<file path="config.mk">
export PLATFORM = ihp-sg13g2
export DESIGN_NAME = i2s_tx
export DESIGN_NICKNAME = d
export VERILOG_FILES = /design/src/rtl/i2s_tx.sv
export SDC_FILE = /design/constraint.sdc
export NUM_CORES = 1
export LEC_CHECK = 0
export BUFFER_PORTS_ARGS = -buffer_cell sg13g2_buf_4
export CAP_MARGIN = 40
export CORE_MARGIN = 20
export CORE_UTILIZATION = 40
export CTS_CLUSTER_DIAMETER = 40
export DETAILED_ROUTE_END_ITERATION = 10
export HOLD_SLACK_MARGIN = 0.15
export PLACE_DENSITY = 0.71
export SLEW_MARGIN = 20
export SYNTH_ARGS = -nofsm -noshare
export SYNTH_HDL_FRONTEND = slang
export SYNTH_SLANG_ARGS = --single-unit
</file>
<file path="constraint.sdc">
create_clock -name clk -period 3.9 [get_ports clk]
set_input_delay 0.39 -clock clk [delete_from_list [all_inputs] [get_ports clk]]
set_output_delay 0.39 -clock clk [all_outputs]
set_load 0.01 [all_outputs]
</file>
<file path="src/rtl/i2s_tx.sv">
// I2S (Philips timing) transmitter: 32-bit slots, 64 BCLKs per frame, one-pair holding register.
// Optional I2S_TX_REPEAT_EN: an underrun frame resends the last loaded pair instead of zeros.
module i2s_tx #(
  parameter int unsigned CLK_DIV   = 4,
  parameter int unsigned DATA_SIZE = 24
) (
  input  logic                 clk,
  input  logic                 rst_n,
  input  logic [DATA_SIZE-1:0] s_left,
  input  logic [DATA_SIZE-1:0] s_right,
  input  logic                 s_valid,
  output logic                 s_ready,
  output logic                 i2s_clk,
  output logic                 i2s_ws,
  output logic                 i2s_sd,
  output logic                 frame_start,
  output logic                 underrun,
  output logic [15:0]          underrun_count
);

  localparam int unsigned     DivW    = $clog2(CLK_DIV);
  localparam logic [DivW-1:0] DivLast = DivW'(CLK_DIV - 1);

  logic [DivW-1:0]      div_q;
  logic [5:0]           pos_q;
  logic                 bclk_q;
  logic                 ws_q;
  logic                 sd_q;
  logic                 hold_empty_q;
  logic                 consumed_q;
  logic                 frame_start_q;
  logic                 underrun_q;
  logic [15:0]          ucnt_q;
  logic [DATA_SIZE-1:0] hold_l_q;
  logic [DATA_SIZE-1:0] hold_r_q;
  logic [63:0]          shift_q;

  logic        div_wrap;
  logic        fall;
  logic        accept;
  logic [5:0]  pos_next;
  logic [31:0] slot_l;
  logic [31:0] slot_r;
  logic [63:0] hold_frame;
  logic [63:0] empty_frame;

  assign div_wrap = (div_q == DivLast);
  assign fall     = div_wrap & bclk_q;
  assign accept   = s_valid & hold_empty_q;
  assign pos_next = pos_q + 6'd1;

  // Left-justify each sample in its 32-bit slot; unused LSBs stay zero.
  always_comb begin
    slot_l = '0;
    slot_r = '0;
    slot_l[31 -: DATA_SIZE] = hold_l_q;
    slot_r[31 -: DATA_SIZE] = hold_r_q;
  end

  assign hold_frame = {slot_l, slot_r};

`ifdef I2S_TX_REPEAT_EN
  logic [63:0] last_q;

  always_ff @(posedge clk or negedge rst_n) begin
    if (!rst_n) begin
      last_q <= '0;
    end else if (fall && pos_q == 6'd63 && !hold_empty_q) begin
      last_q <= hold_frame;
    end
  end

  assign empty_frame = last_q;
`else
  assign empty_frame = '0;
`endif

  always_ff @(posedge clk or negedge rst_n) begin
    if (!rst_n) begin
      div_q         <= '0;
      pos_q         <= 6'd63;
      bclk_q        <= 1'b0;
      ws_q          <= 1'b1;
      sd_q          <= 1'b0;
      hold_empty_q  <= 1'b1;
      consumed_q    <= 1'b0;
      frame_start_q <= 1'b0;
      underrun_q    <= 1'b0;
      ucnt_q        <= '0;
      hold_l_q      <= '0;
      hold_r_q      <= '0;
      shift_q       <= '0;
    end else begin
      frame_start_q <= 1'b0;
      underrun_q    <= 1'b0;
      consumed_q    <= 1'b0;
      div_q         <= div_wrap ? '0 : div_q + 1'b1;
      if (div_wrap) begin
        bclk_q <= ~bclk_q;
      end

      // The holding register frees one cycle after the load that consumed it.
      if (consumed_q) begin
        hold_empty_q <= 1'b1;
      end
      if (accept) begin
        hold_l_q     <= s_left;
        hold_r_q     <= s_right;
        hold_empty_q <= 1'b0;
      end

      if (fall) begin
        pos_q <= pos_next;
        ws_q  <= pos_next[5];
        sd_q  <= shift_q[63];
        if (pos_q == 6'd63) begin
          frame_start_q <= 1'b1;
          if (hold_empty_q) begin
            // A same-cycle accept only fills the holding register for the next frame.
            shift_q    <= empty_frame;
            underrun_q <= 1'b1;
            if (ucnt_q != 16'hFFFF) begin
              ucnt_q <= ucnt_q + 16'd1;
            end
          end else begin
            shift_q    <= hold_frame;
            consumed_q <= 1'b1;
          end
        end else begin
          shift_q <= {shift_q[62:0], 1'b0};
        end
      end
    end
  end

  assign s_ready        = hold_empty_q;
  assign i2s_clk        = bclk_q;
  assign i2s_ws         = ws_q;
  assign i2s_sd         = sd_q;
  assign frame_start    = frame_start_q;
  assign underrun       = underrun_q;
  assign underrun_count = ucnt_q;

endmodule

</file>
==> Word level (Yosys, flattened, before mapping) <==
Index checks and enable logic that the tools add are counted.
{ "word_totals": {"ff_bits": 143, "latch_bits": 0, "ram_bits": 0, "romBits": 0, "inputBits": 51, "out_inout_bits": 22, "wordCells": 37, "n_memories": 0} }
{ "classes": {"addsub": 3, "mul": 0, "div_mod_pow": 0, "order_cmp": 0, "eq_ne": 3, "n_shift": 0, "n_mux": 13, "bitwise": 3, "n_reduce_logical": 2} }
{ "op_table": {"columns": ["cell", "count"], "rows": [
  ["$mux 64", 2],
  ["$add 16x1->16 const B", 1],
  ["$ne 16x16->1 const B", 1],
  ["$mux 1", 10],
  ["$add 6x1->6 const B", 1],
  ["$eq 6x6->1 const B", 1],
  ["$reduce_and 4->1", 1],
  ["$add 2x1->2 const B", 1],
  ["$and 1x1->1", 2],
  ["$eq 2x2->1 const B", 1],
  ["$mux 2", 1],
  ["$reduce_bool 2->1", 1],
  ["$not 1->1", 1]
]} }

==> Longest topological paths before layout <==
Gate-level depths: netlist of the first run.
{ "depth": {"word_depth": 3, "depth_mapped": 7, "depth_no_buf": 5} }

==> Worst setup path after synthesis of the first run <==
OpenSTA, ideal clock, no wires.
{ "synth_timing": {"path_type": "register to register", "start": "reg ucnt_q[1], in the netlist underrun_count[1]", "end": "reg ucnt_q[14], in the netlist underrun_count[14]", "setup_time_ns": 0.122, "t_arrival_ns": 1.168, "t_required_ns": 3.778, "slack_ns": 2.610, "path_stages_with_launch": 8, "path_buffers": 2, "synth_period_minus_slack_ns": 1.290, "cell_sequence": "dfrbpq_1 > and4_1 > buf_2 > and4_1 > buf_4 > nor2b_1 > and4_1 > mux2_1"} }
{ "synth_via": {"elab_chain_cells": 2, "word_cells_on_any_way": 3, "cone_classes": "1 x add/sub; 1 x eq/ne; 1 x reduce/logical"} }
{ "synth_rtl": {"columns": ["element", "line", "source"], "rows": [
  ["from (decl)", "33", "logic [15:0] ucnt_q;"],
  ["from (signal assigned)", "123", "ucnt_q <= ucnt_q + 16'd1;"],
  ["parallel branches: the longest is 2 deep, another holds $add 16x1->16", null, null]
]} }
Parallel ways; which one is timed is not known.
A chain may end at the register's enable or synchronous reset.

==> Worst setup path after layout of the first run <==
{ "layout_timing": {"start": "reg hold_empty_q, in the netlist s_ready", "end": "reg hold_r_q[7]"} }
{ "layout_via": {"elab_chain_cells": 1} }
{ "layout_rtl": {"columns": ["element", "line", "source"], "rows": [
  ["from (decl)", "29", "logic hold_empty_q;"],
  ["from (signal assigned)", "85", "hold_empty_q <= 1'b1;"],
  ["from (signal assigned)", "104", "hold_empty_q <= 1'b1;"],
  ["from (signal assigned)", "109", "hold_empty_q <= 1'b0;"],
  ["$and 1x1->1", "49", "assign accept = s_valid & hold_empty_q;"],
  ["to (signal assigned)", "108", "hold_r_q <= s_right;"],
  ["to (decl)", "35", "logic [DATA_SIZE-1:0] hold_r_q;"]
]} }
Every way passes these cells.

==> flow_metrics.tcl, run 1 <==
set metrics [dict create \
    routedWlPerCell_um 27.5 \
    max_slew_margin_pct 86.7 \
    synth_ff_type "dfrbpq_1" \
    outcome "complete, but fails checks" \
    finalWeightedCongestion 0.539 \
    cts_made_buffers 49 \
    insertedDiodeCount 0 \
    antenna_found_initial 0 \
    cp_common_cell "buf_1" \
    critPathMaxStageDelay_ns 0.30 \
    clock_sinks 134 \
    end_kind "flop" \
    p_leak_nw 878 \
    worst_slew_pin_slew_ns 0.333 \
    root_buffer "buf_8" \
    syn_nets 560 \
    finalSetupTns_ns 0 \
    synth-seq-area-share_pct 61.9 \
    drc 0 \
    skew_ns 0.00473 \
    clock_latency_ns 0.37 \
    fin_ws_ns 2.35 \
    drtIter0Drc 129 \
    yosysMostFrequentCell "dfrbpq_1" \
    synthCells 509 \
    worst_setup_path_start_kind "flop" \
    htreeDepth 5 \
    die_h_um 203 \
    drtAntennaViolNets 0 \
    yosysTopAreaCell "dfrbpq_1" \
    start_util_pct 41.2 \
    ys_top_cells_by_count "134 x dfrbpq_1, 63 x nand3_1, 55 x nand2_1" \
    hold_viol_final 0 \
    grt_first_pass_wirelength_um 29700 \
    crit_buf_inv 3 \
    ir_drop_v 0.00292 \
    portBuffers 72 \
    yosysTopAreaCellShare_pct 61.9 \
    reg2reg_to "hold_r_q[7]" \
    slowest_stage "nor2b_1" \
    io_pins 73 \
    drv_slew 0 \
    ff2ff_path_depth 5 \
    clock_path_buffers 3 \
    yosysWarnings 1 \
    dieArea_um2 41100 \
    hp-class "primary input to async pin" \
    fin_util_pct 51.8 \
    rows 42 \
    syn_avg_cell_area_um2 20.8 \
    finalCritPeriodShare_pct 39.7 \
    maxCapViolCount 0 \
    r2r_slack_ns 2.35 \
    drt_wl_total_um 18300 \
    critPathRequiredTime_ns 4.15 \
    num_vias 4132 \
    drt_first_pass_iters 4 \
    post-cts-setup-buffers 0 \
    fin_nets 713 \
    coreArea_um2 25800 \
    p_per_area_nw_per_um2 290 \
    cts_tree "done" \
    layout-drive-gt1-share_pct 18.6 \
    syn-cell-area_um2 10600 \
    finalCriticalPeriod_ns 1.55 \
    track_usage_pct 6.13 \
    hold_buffers 0 \
    drv_fanout 1 \
    globalRouteOverflowTotal 0 \
    cp.arrival_ns 1.79 \
    critical_path.max_fanout 8 \
    yosys.cell_types.count 25 \
    dp_hpwl_um 13400 \
    r2r-start "s_ready" \
    crit_type "flop to flop" \
    grt_max_degree 17 \
    place_ws_ns 2.22 \
    die_w_um 203 \
    fmax_mhz 646 \
    cts.repair.resized 0 \
    yosys-top-cells-area "dfrbpq_1 62%, mux2_1 8.6%, a21o_1 5.7%, nand3_1 5.4%, a21oi_1 4.1%" \
    clkTransAtPathRegs_ns 0.02 \
    rsz0062_at_grt "no" \
    hold_slack_ns 0.217 \
    via_per_inst 6.20 \
    finalSetupViolCount 0 \
    path_cells "buf_1 > nor2b_1 > buf_1 > buf_1 > mux2_1" \
    ys_ff_latch 134 \
    nWellTaps 0 \
    timing.critical_path.max_delay_family "buffers and inverters" \
    violations "fanout limit" \
    grt_pass1_vias 4570 \
    area_delta_synth_final_pct 25.9 \
]
## cell usage in the layout, fill, tap and decap left out
| cell | instances |
|---|---|
| nor2_1 | 4 |
| dfrbpq_1 | 134 |
| and3_2 | 1 |
| a21oi_2 | 1 |
| buf_8 | 33 |
| nand3_1 | 63 |
| a21oi_1 | 48 |
| or2_1 | 1 |
| xnor2_1 | 18 |
| buf_16 | 16 |
| and4_1 | 6 |
| o21ai_1 | 10 |
| nand2_1 | 55 |
| buf_1 | 69 |
| nand4_1 | 5 |
| nor4_2 | 1 |
| a21o_1 | 48 |
| nor3_1 | 2 |
| inv_1 | 18 |
| mux2_1 | 50 |
| nor2b_1 | 2 |
| buf_4 | 72 |
| nand2b_1 | 1 |
| and2_1 | 5 |
| xor2_1 | 3 |
## per-stage QoR
step,std cells,total power [W],area [um2]
floorplan,509,0.00210,10600
global placement,611,0.00217,11800
detailed placement,611,0.00218,11800
CTS,666,0.00389,13400
global route,666,0.00398,13400
finish,666,0.00388,13400
## cell type report
type / count / area, um2
clock buffer: 49 / 1500
clock inverter: 6 / 32.7
fill: 1380 / 12400
inverter: 12 / 65.3
multi-input combinational: 324 / 3640
sequential: 134 / 6560
timing repair buffer: 141 / 1550
## worst max path at each step
| stage | cells past startpoint | end | slack (ns) | from |
|---|---|---|---|---|
| finish | 5 | hold_r_q[7] | 2.35 | s_ready |
| global route | 5 | hold_r_q[7] | 2.17 | s_ready |
| CTS | 5 | hold_r_q[7] | 2.30 | s_ready |
| detailed placement | 5 | hold_r_q[10] | 2.22 | s_valid |
| global placement | 6 | shift_q[38] | 2.31 | rst_n |
| floorplan | 7 | underrun_count[14] | 2.61 | underrun_count[1] |
## flip-flops by register name, indices dropped and copies added (netlist names)
name / flops
pos_q: 6
s_ready: 1
hold_r_q: 24
underrun: 1
div_q: 2
hold_l_q: 24
underrun_count: 16
consumed_q: 1
frame_start: 1
i2s_clk: 1
shift_q: 56
i2s_sd: 1
## cells by family (layout without fill, tap and decap cells)
kind of cell           count (synthesis)  after routing  share of synthesized area, %
XOR/XNOR                              21             21                          2.87
AND/OR/NAND/NOR                      146            146                          12.0
flip-flops                           134            134                          61.9
buffers and inverters                 51            208                          3.81
AO/OA/AOI/OAI                        107            107                          10.8
multiplexers                          50             50                          8.55
## worst reg2reg max path: cells and delay by family, from the launching register on
kind | cells | stage delay (ns)
buf+inv | 3 | 0.71
flops | 1 | 0.20
mux | 1 | 0.21
simple gates | 1 | 0.30
## per-layer routing
layer,vias up,wire [um],track usage [%]
Metal1,2197,-,-
Metal4,0,179,0
Metal5,-,0,0
Metal2,1887,9910,15.2
Metal3,48,8240,9.88
## where the power goes
part	switching, W	internal [W]
clock	0.000495	0.00122
sequential	0.0000426	0.00199
combinational	0.0000449	0.0000832
total	0.000582	0.00329
Note: power is estimated with default switching activity, not from simulation.
==> run 2: changes to the inputs <==
Clock period 3.9 ns to 1.6 ns, I/O delays scaled along.
==> flow_metrics.tcl, run 2 (synthesis gave the netlist of run 1 again) <==
set metrics [dict create \
    outcome "complete, but fails checks" \
    violations "fanout limit" \
    die_w_um 203 \
    rows 42 \
    routedWlPerCell_um 27.2 \
    power_w 0.00956 \
    finalSetupViolCount 0 \
    max_slew_margin_pct 88.8 \
    clkTransAtPathRegs_ns 0.02 \
    antenna_found_initial 0 \
    drt_wl_total_um 19700 \
    p_leak_nw 848 \
    root_buffer "buf_8" \
    worst_setup_path_start_kind "flop" \
    drtAntennaViolNets 0 \
    dr_wl_metal4_um 215 \
    multi_input_area_um2 3640 \
    drtIter0Drc 195 \
    critical_path.max_fanout 8 \
    die_h_um 203 \
    start_util_pct 41.2 \
    critPathRequiredTime_ns 1.84 \
    hold_viol_final 0 \
    drt_first_pass_iters 4 \
    cts_tree "done" \
    htreeDepth 5 \
    globalRouteOverflowTotal 0 \
    fin_util_pct 55.5 \
    finalCriticalPeriod_ns 1.41 \
    layout_commonest_cell "dfrbpq_1" \
    finalCritPeriodShare_pct 88.3 \
    ir_drop_v 0.0139 \
    fmax_mhz 708 \
    nWellTaps 0 \
    post-cts-setup-buffers 0 \
    hp-class "flop to flop" \
    finalWeightedCongestion 0.540 \
    regMostFlops "shift_q" \
    dp_hpwl_um 13800 \
    skew_ns 0.0128 \
    clock_sinks 134 \
    portBuffers 72 \
    area_delta_synth_final_pct 34.7 \
    crit_type "flop to flop" \
    finalSetupTns_ns 0 \
    largest_reg_flops 56 \
    insertedDiodeCount 0 \
    clock_path_buffers 3 \
    io_pins 73 \
    maxCapViolCount 0 \
    dieArea_um2 41100 \
    drv_fanout 1 \
    end_kind "flop" \
    rsz0062_at_grt "no" \
    track_usage_pct 6.70 \
    n_fill_cell 1293 \
    coreArea_um2 25800 \
    grt_pass1_vias 4873 \
    grt_first_pass_wirelength_um 32200 \
    fin_cells 724 \
    regArea_um2 6560 \
    clock_latency_ns 0.37 \
    wl_metal3_um 8430 \
    dpl-instance-area_um2 11900 \
    post-route-cell-area_um2 14300 \
    place_inst 619 \
    reg.largest.list "shift_q: 56 flops, hold_l_q: 24 flops, hold_r_q: 24 flops" \
    mostFrequentLayoutCells "134 x dfrbpq_1, 74 x buf_4, 63 x nand3_1" \
    p_per_area_nw_per_um2 669 \
    drv_slew 0 \
    worst_slew_pin_slew_ns 0.280 \
    num_vias 4462 \
    layout-drive-gt1-share_pct 19.2 \
    cp.arrival_ns 1.66 \
    via_per_inst 6.16 \
    wl_metal2_um 11000 \
    cts_made_buffers 49 \
    drc 0 \
    grt_max_degree 17 \
    fin_nets 771 \
]
==> run 2: cell count changes in the layout (fill, tap and decap cells not counted) <==
cell	before	now
dlygate4sd3_1	0	50
buf_2	0	11
buf_1	69	62
buf_4	72	74
buf_8	33	35
==> run 2: final timing paths <==
kind | from | endpoint | slack, ns | cells past startpoint
max | underrun_count[1] | underrun_count[14] | 0.19 | 5
min | consumed_q | s_ready | 0.27 | 1
max reg2reg | underrun_count[1] | underrun_count[14] | 0.19 | 5
min reg2reg | consumed_q | s_ready | 0.27 | 1
max in group asynchronous | rst_n | shift_q[38] | 0.69 | 4
min in group asynchronous | rst_n | shift_q[22] | 0.51 | 3
==> run 2: repair_timing <==
action                                 CTS  global route
gates resized for setup                  0             0
endpoints found under the hold margin   49             2
hold buffers                            49             1
==> run 2: worst max-delay path, stage by stage, from the launching register on <==
cell and delay, ns:
dfrbpq_1 0.23, and4_1 0.24, and4_1 0.29, nor2b_1 0.17, and4_1 0.20, mux2_1 0.16
==> run 2: layout make-up <==
| class | instances | share of cell area (%) |
|---|---|---|
| clock inverter | 6 | 0.229 |
| clock buffer | 49 | 10.5 |
| sequential | 134 | 45.9 |
| timing repair buffer | 199 | 17.4 |
| inverter | 12 | 0.457 |
| multi-input combinational | 324 | 25.5 |
==> run 2: layer usage <==
metal	part of all wire, %	track usage [%]	up-vias
Metal1	-	-	2312
Metal2	56	17.5	2099
Metal3	43	10.1	51
Metal4	1.1	0	0
Metal5	0	0	-
==> run 2: per-stage QoR <==
| stage | hold WS (ns) | setup WS [ns] |
|---|---|---|
| finish | 0.275 | 0.188 |
| global placement | 0.245 | 0.286 |
| global route | 0.268 | 0.0662 |
| CTS | 0.154 | 0.202 |
| floorplan | 0.239 | 0.310 |
| detailed placement | 0.266 | 0.220 |
==> run 2: report_power, final <==
| part | switching [W] | internal, W |
|---|---|---|
| clock network | 0.00123 | 0.00297 |
| logic | 0.000131 | 0.000269 |
| registers | 0.000106 | 0.00486 |
==> run 3: changes to the inputs <==
Settings changed: CORE_ASPECT_RATIO set to 1.4.
==> flow_metrics.tcl, run 3 (synthesis gave the netlist of run 1 again) <==
set metrics [dict create \
    finalSetupViolCount 0 \
    drv_fanout 1 \
    coreArea_um2 25900 \
    dieArea_um2 41300 \
    largest_reg_flops 56 \
    clkTransAtPathRegs_ns 0.02 \
    fin_util_pct 55.1 \
    rsz0062_at_grt "no" \
    grt_first_pass_wirelength_um 31100 \
    drtIter0Drc 211 \
    worst_setup_path_start_kind "flop" \
    die_w_um 178 \
    clock_sinks 134 \
    skew_ns 0.0150 \
    regMostFlops "shift_q" \
    clock_path_buffers 3 \
    p_leak_nw 856 \
    portBuffers 72 \
    hp-class "flop to flop" \
    drt_first_pass_iters 6 \
    worst_slew_pin_slew_ns 0.335 \
    place_inst 624 \
    nWellTaps 0 \
    die_h_um 233 \
    finalSetupTns_ns 0 \
    globalRouteOverflowTotal 0 \
    via_per_inst 6.05 \
    track_usage_pct 6.52 \
    drtAntennaViolNets 0 \
    hold_buffers 50 \
    fin_cells 729 \
    p_per_area_nw_per_um2 667 \
    rows 50 \
    maxCapViolCount 0 \
    finalCritPeriodShare_pct 87.2 \
    htreeDepth 5 \
    root_buffer "buf_8" \
    critical_path.max_fanout 8 \
    dp_hpwl_um 13900 \
    end_kind "flop" \
    antenna_found_initial 0 \
    n_fill_cell 1314 \
    crit_type "flop to flop" \
    power_switching_w 0.00144 \
    area_delta_synth_final_pct 34.8 \
    fin_nets 776 \
    pwr-share-clk_pct 43.8 \
    p_seq_share_pct 52.1 \
    timing.critical_path.max_delay_family "simple AND/OR/NAND/NOR gates" \
    layout-drive-gt1-share_pct 18.4 \
    drt_wl_total_um 19200 \
    violations "fanout limit" \
    critPathMaxStageDelay_ns 0.26 \
    critPathRequiredTime_ns 1.84 \
    ir_drop_v 0.0247 \
    cp.arrival_ns 1.64 \
    finalCriticalPeriod_ns 1.39 \
    outcome "complete, but fails checks" \
    hold_slack_ns 0.259 \
    cts_tree "done" \
    p_int_w 0.00809 \
    clock_latency_ns 0.37 \
    drc 0 \
    cts.repair.resized 0 \
    io_pins 73 \
    cts_made_buffers 49 \
    insertedDiodeCount 0 \
    drv_slew 0 \
    start_util_pct 40.9 \
    finalWeightedCongestion 0.515 \
    mostFrequentLayoutCells "134 x dfrbpq_1, 73 x buf_4, 72 x buf_1" \
    routedWlPerCell_um 26.3 \
    hold_viol_final 0 \
    post-cts-setup-buffers 0 \
    layout_commonest_cell "dfrbpq_1" \
    fmax_mhz 717 \
    combPwrFrac_pct 4.2 \
    max_slew_margin_pct 86.6 \
    reg.largest.list "shift_q: 56 flops, hold_l_q: 24 flops, hold_r_q: 24 flops" \
    cp_common_cell "nand4_1" \
    num_vias 4410 \
    switching_share_pct 15.1 \
    slowest_stage "nand4_1" \
    grt_max_degree 17 \
    grt_pass1_vias 4755 \
    crit_buf_inv 1 \
    path_cells "and3_2 > nand4_1 > a21oi_2 > buf_1 > nand4_1 > xnor2_1" \
]
## run 3: power by group through the flow
| stage | clock network, W | registers, W | logic (W) |
|---|---|---|---|
| 3_3_place_gp | 0 | 0.00499 | 0.000305 |
| 5_1_grt | 0.00439 | 0.00499 | 0.000434 |
| 2_1_floorplan | 0 | 0.00495 | 0.000164 |
| 3_5_place_dp | 0 | 0.00500 | 0.000317 |
| 6_report | 0.00417 | 0.00496 | 0.000397 |
| 4_1_cts | 0.00421 | 0.00497 | 0.000401 |
## run 3: layer usage
metal	routed length, um	GRT usage, %	part of all wire (%)	vias to the layer above
Metal2	11200	17.7	59	2017
Metal1	-	-	-	2327
Metal5	22	0	0.11	-
Metal3	7580	9.23	40	63
Metal4	328	0.0650	1.7	3
## run 3: final timing paths
path                            start                end  slack, ns  cells after the start
min in group asynchronous       rst_n  underrun_count[8]       0.53                      3
max in group asynchronous       rst_n             i2s_sd       0.64                      4
max reg2reg                  div_q[0]  underrun_count[3]       0.21                      6
min                        consumed_q            s_ready       0.26                      1
max                          div_q[0]  underrun_count[3]       0.21                      6
min reg2reg                consumed_q            s_ready       0.26                      1
## run 3: area by class of cell
| class | count | area (um2) | share of cell area [%] |
|---|---|---|---|
| clock inverters | 6 | 32.7 | 0.228 |
| inverters | 12 | 65.3 | 0.457 |
| flip-flops and latches | 134 | 6560 | 45.9 |
| clock buffers | 49 | 1500 | 10.5 |
| multi-input cells | 324 | 3640 | 25.4 |
| repair buffers | 204 | 2490 | 17.4 |
## run 3: metrics by stage
stage | setup WS (ns) | instance area, um2 | total power (W)
after floorplan | 0.310 | 10600 | 0.00512
after global placement | 0.274 | 11900 | 0.00529
after detailed placement | 0.183 | 11900 | 0.00532
after CTS | 0.194 | 14300 | 0.00958
after global routing | 0.0572 | 14300 | 0.00981
final | 0.205 | 14300 | 0.00953
